<file path="src/rtl/mul_four_mc_if.sv">
// mul_four_mc_if: custom-instruction port bundle for mul_four_mc.
//   clk_en : clock qualifier; when low the block holds all state
//   start  : one-cycle request, taken only when the block is idle
//   dataa  : IEEE-754 single-precision operand
//   done   : one-cycle completion pulse; result valid in the same cycle
//   result : scaled IEEE-754 single; held until the next done
// master = processor side, slave = the instruction block.
interface mul_four_mc_if;
  logic        clk_en;
  logic        start;
  logic [31:0] dataa;
  logic        done;
  logic [31:0] result;

  modport master (output clk_en, start, dataa, input done, result);
  modport slave  (input clk_en, start, dataa, output done, result);
endinterface

</file>
<file path="src/rtl/mul_four_mc.sv">
// mul_four_mc: multi-cycle custom instruction computing the exact
// IEEE-754 single-precision product dataa * 2^SHIFT.
// One doubling step is applied per enabled cycle. Subnormals are
// normalised one bit per step. Overflow saturates to signed infinity.
// Inf and NaN pass through unchanged.
//   clk   : system clock
//   reset : synchronous, active-high reset
//   bus   : mul_four_mc_if.slave (clk_en, start, dataa, done, result)
// Parameter SHIFT : log2 of the scale factor, legal range 1..8.
// Optional macro FTZ_EN : flush subnormal operands to signed zero at capture.
//
// state | meaning
// IDLE  | waiting for start
// SCALE | one doubling step per enabled edge, count steps remaining
// DONE  | done pulse, result valid
module mul_four_mc #(
  parameter int SHIFT = 2
) (
  input logic          clk,
  input logic          reset,
  mul_four_mc_if.slave bus
);

  typedef enum logic [1:0] {IDLE, SCALE, DONE} state_t;

  state_t      state, state_nxt;
  logic [3:0]  count;
  logic        s;
  logic [7:0]  e, e_nx;
  logic [22:0] m, m_nx;
  logic [31:0] result_q;
  logic [23:0] m_shl;

  // One doubling step applied to the working value {s, e, m}.
  always_comb begin
    e_nx  = e;
    m_nx  = m;
    m_shl = {m, 1'b0};
    if (e == 8'd255) begin
      e_nx = e;
      m_nx = m;
    end else if (e == 8'd0) begin
      // Zero stays zero. A subnormal shifts left; a carry into the
      // hidden-bit position turns it into the smallest normal exponent.
      m_nx = m_shl[22:0];
      if (m_shl[23]) e_nx = 8'd1;
    end else if (e <= 8'd253) begin
      e_nx = e + 8'd1;
    end else begin
      e_nx = 8'd255;
      m_nx = 23'd0;
    end
  end

  always_ff @(posedge clk) begin
    if (reset) begin
      state    <= IDLE;
      count    <= 4'd0;
      s        <= 1'b0;
      e        <= 8'd0;
      m        <= 23'd0;
      result_q <= 32'h0;
    end else if (bus.clk_en) begin
      state <= state_nxt;
      case (state)
        IDLE: begin
          if (bus.start) begin
            s     <= bus.dataa[31];
            e     <= bus.dataa[30:23];
            count <= 4'(SHIFT);
`ifdef FTZ_EN
            if (bus.dataa[30:23] == 8'd0) m <= 23'd0;
            else                          m <= bus.dataa[22:0];
`else
            m <= bus.dataa[22:0];
`endif
          end
        end
        SCALE: begin
          e     <= e_nx;
          m     <= m_nx;
          count <= count - 4'd1;
          // The last step lands directly in the result register.
          if (count == 4'd1) result_q <= {s, e_nx, m_nx};
        end
        default: ;
      endcase
    end
  end

  always_comb begin
    state_nxt = state;
    case (state)
      IDLE:    if (bus.start) state_nxt = SCALE;
      SCALE:   if (count == 4'd1) state_nxt = DONE;
      DONE:    state_nxt = IDLE;
      default: state_nxt = IDLE;
    endcase
  end

  always_comb begin
    bus.done   = (state == DONE);
    bus.result = result_q;
  end

endmodule

</file>
<file path="src/flat_wrapper.sv">
// flat-port wrapper written by rule: the top's interface ports become plain ports
module mul_four_mc_flat 
#(
  parameter int SHIFT = 2
)
  (clk, reset, bus_clk_en, bus_start, bus_dataa, bus_done, bus_result);
  mul_four_mc_if bus_i ();
  input logic clk;
  input logic reset;
  input wire logic [$bits(bus_i.clk_en)-1:0] bus_clk_en;
  input wire logic [$bits(bus_i.start)-1:0] bus_start;
  input wire logic [$bits(bus_i.dataa)-1:0] bus_dataa;
  output wire logic [$bits(bus_i.done)-1:0] bus_done;
  output wire logic [$bits(bus_i.result)-1:0] bus_result;
  assign bus_i.clk_en = bus_clk_en;
  assign bus_i.start = bus_start;
  assign bus_i.dataa = bus_dataa;
  assign bus_done = bus_i.done;
  assign bus_result = bus_i.result;
  mul_four_mc #(.SHIFT(SHIFT)) u_core (.clk(clk), .reset(reset), .bus(bus_i));
endmodule
</file>
<file path="config.mk">
export PLATFORM = ihp-sg13g2
export DESIGN_NAME = mul_four_mc_flat
export DESIGN_NICKNAME = d
export VERILOG_FILES = /design/src/rtl/mul_four_mc_if.sv /design/src/rtl/mul_four_mc.sv /design/src/flat_wrapper.sv
export SDC_FILE = /design/constraint.sdc
export NUM_CORES = 1
export LEC_CHECK = 0
export ABC_AREA = 1
export CORE_ASPECT_RATIO = 2
export CORE_MARGIN = 25
export CORE_UTILIZATION = 45
export CTS_CLUSTER_SIZE = 8
export DETAILED_ROUTE_END_ITERATION = 8
export DONT_BUFFER_PORTS = 1
export GPL_ROUTABILITY_DRIVEN = 0
export HOLD_SLACK_MARGIN = 0.03
export PLACE_DENSITY = 0.68
export SLEW_MARGIN = 15
export SYNTH_ARGS = -nofsm -noshare
export SYNTH_HDL_FRONTEND = slang
export SYNTH_SLANG_ARGS = --single-unit
</file>
<file path="constraint.sdc">
create_clock -name clk -period 1.3 [get_ports clk]
set_clock_uncertainty 0.05 [all_clocks]
set_input_delay 0.195 -clock clk [delete_from_list [all_inputs] [get_ports clk]]
set_output_delay 0.195 -clock clk [all_outputs]
set_load 0.005 [all_outputs]
</file>
Yosys cells after proc, flatten, opt, wreduce, memory -nomap -nowiden
Cells that the tools add are included.

storage, ports and cells
  register bits after elaboration = 70
  input bits = 36
  output and inout port bits = 33
  word-level logic and storage cells = 38

operators by class
  add/sub/neg operators = 2
  $lt $le $gt $ge = 1
  equality and inequality tests = 6
  multiplexer cells = 16
  reductions and logical operators = 7

operators by type and width
  operator                                                            count
  23-bit two-way mux                                                  4
  23-bit case mux with 2 select lines                                 1
  8-bit two-way mux                                                   5
  8-bit case mux with 2 select lines                                  1
  3-bit AND reduction                                                 4
  8-bit by 1-bit adder with 8-bit output, second input constant       1
  8-bit == test, second input constant                                1
  8-bit <= comparator, second input constant                          1
  8-bit logical NOT                                                   1
  4-bit case mux with 2 select lines                                  1
  4-bit by 1-bit == test with 1-bit output, second input constant     1
  2-bit two-way mux                                                   2
  4-bit two-way mux                                                   1
  2-bit case mux with 2 select lines                                  1
  4-bit by 1-bit subtractor with 4-bit output, second input constant  1
  2-bit by 1-bit == test with 1-bit output, second input constant     1
  2-bit == test, second input constant                                1
  2-bit logical NOT                                                   1
  2-bit by 1-bit != test with 1-bit output, second input constant     1
  2-bit != test, second input constant                                1
  2-bit nonzero test                                                  1

Longest topological paths before layout
Gate-level depths: netlist of the first run.

  depth in word-level cells = 5
  depth in mapped cells = 11

Worst setup path after synthesis of the first run
OpenSTA, ideal clock, no wires.

  path type = register to register
  start point = register u_core.e[4]
  end point = register u_core.m[0]
  setup time = 126 ps
  arrival time = 872 ps
  required time = 1124 ps
  slack = 252 ps
  cell stages (with the launch flop) = 11
  period minus slack after synthesis = 1048 ps
  cell sequence = dfrbpq_1 nand2_1 nor2_1 nand2_1 nand2_2 nand2_2 buf_8 nand2_2 nand2_1 o21ai_1 a21oi_1

between the ends
  word-level cells in the longest chain between the ends = 5
  elaborated cells on any way between the ends = 7
  classes of those cells = 1 x order compare; 1 x eq/ne; 4 x mux; 1 x reduce/logical

RTL lines
  what                                     RTL line           text
  start: declaration                       mul_four_mc.sv:29  logic [7:0] e, e_nx;
  start signal: assignment                 mul_four_mc.sv:69  e <= bus.dataa[30:23];
  start signal: assignment                 mul_four_mc.sv:80  e <= e_nx;
  8-bit <= comparator                      mul_four_mc.sv:47  end else if (e <= 8'd253) begin
  23-bit two-way mux                       mul_four_mc.sv:47
  23-bit two-way mux                       mul_four_mc.sv:42  end else if (e == 8'd0) begin
  23-bit two-way mux (*)                   mul_four_mc.sv:39  if (e == 8'd255) begin
  23-bit case mux with 2 select lines (*)  mul_four_mc.sv:65  case (state)
  end signal: assignment                   mul_four_mc.sv:75  m <= bus.dataa[22:0];
  end signal: assignment                   mul_four_mc.sv:81  m <= m_nx;
  end: declaration                         mul_four_mc.sv:30  logic [22:0] m, m_nx;

Every way passes the cells marked *; elsewhere a longest branch is shown, timed or not.
A chain may end at the register's enable or synchronous reset.

Final worst setup path of the first run
  start point = register u_core.count[0]
  end point = register u_core.result_q[15], in the netlist u_core.bus.result[15]

between the ends
  word-level cells in the longest chain between the ends = 2

RTL lines
  what                                      RTL line           text
  start: declaration                        mul_four_mc.sv:27  logic [3:0] count;
  start signal: assignment                  mul_four_mc.sv:70  count <= 4'(SHIFT);
  start signal: assignment                  mul_four_mc.sv:82  count <= count - 4'd1;
  4-bit by 1-bit == test with 1-bit output  mul_four_mc.sv:84  if (count == 4'd1) result_q <= {s, e_nx, m_nx};
  3-bit AND reduction (no line)             --
  end signal: assignment                    mul_four_mc.sv:84
  end: declaration                          mul_four_mc.sv:31  logic [31:0] result_q;

No other way between the ends.

==> results of run 1 <==
[cells in the final DEF, fill, tap and decap left out]
| master | count |
|---|---|
| a21oi_1 | 78 |
| inv_4 | 2 |
| buf_1 | 40 |
| buf_16 | 16 |
| nor3_1 | 1 |
| nand2b_1 | 26 |
| buf_4 | 5 |
| nor2_2 | 5 |
| nor2_1 | 5 |
| nand3_1 | 25 |
| o21ai_1 | 73 |
| nand2_1 | 74 |
| nor2b_1 | 1 |
| nand4_1 | 1 |
| and2_1 | 23 |
| dlygate4sd3_1 | 18 |
| dfrbpq_1 | 61 |
| tiehi | 70 |
| nand2_2 | 30 |
| nor3_2 | 1 |
| buf_2 | 20 |
| inv_1 | 21 |
| inv_2 | 10 |
| buf_8 | 6 |
| xnor2_1 | 1 |
| a22oi_1 | 1 |
| dfrbpq_2 | 9 |
[path summary, 6_finish.rpt]
| path | endpoint |
|---|---|
| min | u_core.m[9] |
| max reg2reg | u_core.bus.result[15] |
| max | u_core.bus.result[15] |
| min reg2reg | u_core.bus.result[31] |
[stage by stage]
step	cells	cell area, um2
6_report	623	8934
3_3_place_gp	568	7628
4_1_cts	621	8785
2_1_floorplan	538	7406
3_5_place_dp	569	7635
5_1_grt	623	8934
[registers in the layout (all words and copies together), names as in the netlist]
signal / flops
u_core.s: 1
u_core.m: 23
u_core.count: 4
u_core.bus.result: 32
u_core.state: 2
u_core.e: 8
[metal layers]
layer / part of all wire / vias to the layer above / global-route usage
Metal1: - / 1854 / -
Metal2: 0.58 / 1534 / 0.1856
Metal3: 0.39 / 72 / 0.09626
Metal4: 0.025 / 0 / 0.0005792
Metal5: 0 / - / 0
[area by class of cell]
cell class | count | area [um2] | share of cell area
multi-input combinational | 345 | 3066 | 0.3432
sequential | 70 | 3446 | 0.3857
inverter | 23 | 154.2 | 0.01726
clock inverter | 10 | 54.43 | 0.006093
timing repair buffer | 88 | 956.2 | 0.1070
clock buffer | 17 | 749.3 | 0.08387
tie | 70 | 508.0 | 0.05686
[logic make-up after synthesis]
family | synth area share
other | 0.001051
XOR/XNOR | 0.002102
AND/OR/NAND/NOR | 0.2362
buffers and inverters | 0.06411
AO/OA/AOI/OAI | 0.1999
flip-flops | 0.4966
[critical path, delay by kind of cell, from the launching register on]
kind,cells,cell delay (ns)
buf+inv,5,0.41
simple gates,3,0.29
flops,1,0.23
compound gates,2,0.13
[report_power, final]
group          switching [mW]  total, mW  internal [mW]
combinational           0.376      0.645          0.270
clock                   0.774       2.64           1.86
sequential             0.0693       3.13           3.06
[what timing repair did]
item | 4_1_cts | 5_1_grt
hold buffers | 18 | 0
resized for setup | 1 | 41
endpoints found under the hold margin | 19 | 0
pin swaps | 1 | 5
setup endpoints to repair | 5 | 44
setup buffers | 7 | 2
==> results.toml, run 1 <==
[detailed_routing]
ant_nets = 0
vias = 3460
drt-metal2-wl_um = 8806
metal3WireLength_um = 5871
wl_per_cell_um = 24.17
drtPass1Iterations = 4
drcViolationCount = 0
drt_wl_total_um = 15060
metal4_length_um = 381
vias_per_cell = 5.554
first_iter_violations = 245

[logic_synthesis]
yosys-top-cells-count = "nand2_1 (81), a21oi_1 (78), o21ai_1 (73)"
synth_cell_types = 22
synth_area_leaders = "dfrbpq_1 (50%), a21oi_1 (10%), o21ai_1 (9.6%)"
synth-seq-cells = 70
syn_area_um2 = 6906
yosysTopAreaCell = "dfrbpq_1"
synth.most_common_cell = "nand2_1"
yosys_warnings = 1
netlist_instances = 469
ys_seq_area_frac = 0.4966
synth_top_area_frac = 0.4966
synth_area_per_cell_um2 = 14.72
synth_ff_type = "dfrbpq_1"

[global_route]
grt_usage = 0.06806
grt_pass1_vias = 3554
grt_overflow = 0
grt_max_degree = 17
grt_pass1_wl_um = 23650
antenna_found_initial = 0

[floorplanning]
coreArea_um2 = 14780
start_util = 0.4673
fp.dieArea_um2 = 30990
ioPinCount = 69
taps = 0
die_x_um = 137.6
rows = 45
die_h_um = 225.2

[timing]
finalCriticalPeriod_ns = 1.229
rsz0062_at_grt = "yes"
setup_slack_ns = 0.07061
relSlewSlack = 0.9158
hold_ws_ns = 0.04575
worstMarginPinSlew_ns = 0.2111
drv_fanout = 1
max_freq_mhz = 813.4
fin_crit_sh = 0.9457
finalSetupTns_ns = 0
setup_viol = 0
maxSlewViolCount = 0
hold_violations = 0

[worst_setup_path]
r2r_start = "u_core.count[0]"
critPathMaxFanout = 8
critPathMostFrequentCell = "buf_4"
critical-path-slowest-cell = "dfrbpq_1"
reg2reg_setup_slack_ns = 0.07
crit_start = "u_core.count[0]"
crit_path_end_kind = "register"
crit_arrival_ns = 1.35
critical_path_required_ns = 1.42
crit_chain = "nand2_2 > nor3_2 > nand3_1 > buf_2 > inv_4 > buf_8 > buf_4 > buf_4 > o21ai_1 > a21oi_1"
reg2reg_depth = 10
cp-start-kind = "register"
max_stage_delay_ns = 0.23
worstSetupPathType = "register to register"

[clocking]
clock_tree.root_cell = "buf_8"
cts_tree = "built"
cts_made_buffers = 17
htreeDepth = 4
clkTransAtPathRegs_ns = 0.03
numClockSinks = 70
clkLatencyLatePin_ns = 0.30
cts_max_path_buffers = 2

[power_and_ir_drop]
power_density_nw_per_um2 = 717.5
total_power_mw = 6.410
vdd_drop_max_uv = 17490
p_leak_nw = 426.6

[placement]
dp_slack_ns = 0.008794
dp.final_hpwl_um = 11630
io_buffers = 0

[cells_and_area]
area_growth_pct = 29.37
diodes = 0
nFillCells = 773
drive_above_1_share = 0.1669
fin_util = 0.6045
fin_nets = 651

[hold_path]
timing.hold.worst.start = "bus_dataa[9]"
hold_depth = 3
hp-class = "input pin to register"

[run_status]
status = "finished with violations"
violations = "fanout limit"

[run]
maxCapViolCount = 0
Note: power is estimated with default switching activity, not from simulation.
==> run 2, diff against run 1 <==
--- a/constraint.sdc
+++ b/constraint.sdc
@@ -4,2 +4,2 @@
 set_output_delay 0.195 -clock clk [all_outputs]
-set_load 0.005 [all_outputs]
+set_load 0.1 [all_outputs]
==> run 2 against run 1 <==
The flow still finishes with violations (fanout limit). Register-to-register slack is essentially flat. Sequential power about the same. Power grew 0.50%. Die area unchanged. Non-clock buffer count grew 24. Final area up 2.7%. Setup slack hardly changed. Combinational power rose by 8.1%. Core utilization grew 1.6 points. Cell count grew 3.9%. First-iteration DRC count fell by 34%. Critical path type unchanged. Critical endpoint is now u_core.bus.result[27]. Largest cell class unchanged.
==> results.toml, run 2 (synthesized netlist as in run 1, its figures left out) <==
[timing]
worstMarginPinSlew_ns = 0.2337
setup_slack_ns = 0.07027
fin_crit_sh = 0.9459
max_freq_mhz = 813.2
relSlewSlack = 0.9068
maxSlewViolCount = 0
rsz0062_at_grt = "yes"
setup_viol = 0
finalSetupTns_ns = 0
finalCriticalPeriod_ns = 1.230
hold_violations = 0
drv_fanout = 1

[global_route]
grt_max_degree = 17
grt_pass1_wl_um = 23490
grt_overflow = 0
grt_usage = 0.06784
grt_pass1_vias = 3614
antenna_found_initial = 0

[worst_setup_path]
r2r_end = "u_core.bus.result[27]"
worstSetupPathType = "register to register"
path_depth = 10
endpoint = "u_core.bus.result[27]"
r2r_start = "u_core.count[1]"
max_stage_delay_ns = 0.20
reg2reg_depth = 10
crit_chain = "inv_1 > nand2_1 > nor3_2 > nand3_1 > buf_4 > inv_4 > buf_8 > buf_1 > o21ai_1 > a21oi_1"
path_buf_inv = 5
crit_path_end_kind = "register"
crit_start = "u_core.count[1]"
critPathMaxFanout = 6
reg2reg_setup_slack_ns = 0.07
critical-path-slowest-cell = "dfrbpq_1"
cp-start-kind = "register"
crit_arrival_ns = 1.34
cp_top_family = "buffers and inverters"
critical_path_required_ns = 1.41

[detailed_routing]
drcViolationCount = 0
metal3WireLength_um = 6069
wl_per_cell_um = 23.66
metal4_length_um = 353
vias_per_cell = 5.590
ant_nets = 0
vias = 3617
drt-metal2-wl_um = 8871
drt_wl_total_um = 15310
first_iter_violations = 161
drtPass1Iterations = 4

[cells_and_area]
fin_nets = 675
mostFrequentLayoutCell = "a21oi_1"
stdcell_area_um2 = 9175
nFillCells = 800
largest_register_ffs = 32
most-common-layout-cells = "a21oi_1 (78), nand2_1 (76), o21ai_1 (73)"
drive_above_1_share = 0.1901
diodes = 0
area_growth_pct = 32.87

[run_status]
violations = "fanout limit"
status = "finished with violations"

[floorplanning]
die_x_um = 137.6
taps = 0
rows = 45
ioPinCount = 69
fp.dieArea_um2 = 30990
die_h_um = 225.2
start_util = 0.4673
coreArea_um2 = 14780

[hold_path]
hold_depth = 3
hp-class = "input pin to register"

[clocking]
clock_tree.root_cell = "buf_8"
clkTransAtPathRegs_ns = 0.03
cts_max_path_buffers = 2
htreeDepth = 4
numClockSinks = 70
cts_tree = "built"
clkLatencyLatePin_ns = 0.30
cts_made_buffers = 17

[power_and_ir_drop]
power_density_nw_per_um2 = 702.1
p_leak_nw = 408.1
vdd_drop_max_uv = 11240

[placement]
io_buffers = 0
dp.final_hpwl_um = 11920
dpl_cell_area_um2 = 7905
dp_slack_ns = 0.004690

[run]
maxCapViolCount = 0
[run 2: changes by cell type in the layout (fill, tap and decap cells not counted), sizes merged]
cell,delta
dlygate4sd3,-1
buf,+25
[run 2: layout make-up]
class	count	area, um2	area share
Clock inverter	10	54.43	0.005932
Timing Repair Buffer	112	1221	0.1331
Clock buffer	17	749.3	0.08167
Tie cell	70	508.0	0.05537
Inverter	23	141.5	0.01542
Multi-Input combinational cell	345	3063	0.3338
Sequential cell	70	3438	0.3747
[run 2: how the worst min path moves through the flow]
stage | startpoint | to | slack [ns]
floorplan | reset | u_core.count[0] | 0.20
global placement | reset | u_core.count[0] | 0.20
detailed placement | reset | u_core.state[1] | 0.20
CTS | bus_dataa[3] | u_core.m[3] | 0.03
global route | bus_dataa[23] | u_core.e[0] | 0.03
finish | bus_dataa[12] | u_core.m[12] | 0.04
[run 2: layer usage]
| metal | up-vias | GRT usage | share of wire |
|---|---|---|---|
| Metal2 | 1633 | 0.1855 | 0.58 |
| Metal1 | 1901 | - | - |
| Metal3 | 81 | 0.09503 | 0.40 |
| Metal5 | - | 0 | 0.00072 |
| Metal4 | 2 | 0.001303 | 0.023 |
[run 2: stage by stage]
step	hold WS [ns]	power [mW]	util	std cells
global route	0.03260	6.654	0.6209	647
global placement	0.2014	3.724	0.5349	596
detailed placement	0.2027	3.735	0.5349	596
floorplan	0.1977	3.576	-	538
finish	0.04389	6.442	0.6209	647
CTS	0.03075	6.413	0.6081	640
[run 2: what timing repair did]
action	CTS	global route
setup buffers	0	7
endpoints found under the hold margin	16	0
gates resized for setup	0	34
endpoints found under the setup margin	0	63
hold buffers	17	0
[run 2: worst register-to-register path, stage delays in order (launching register included)]
cell and delay, ns:
dfrbpq_1 0.20, inv_1 0.06, nand2_1 0.06, nor3_2 0.10, nand3_1 0.10, buf_4 0.10
inv_4 0.05, buf_8 0.08, buf_1 0.10, o21ai_1 0.08, a21oi_1 0.10
[run 2: power by group]
group	internal (mW)	total (mW)	switching, mW
registers	3.06	3.12	0.0636
logic	0.287	0.697	0.409
clock network	1.86	2.63	0.764
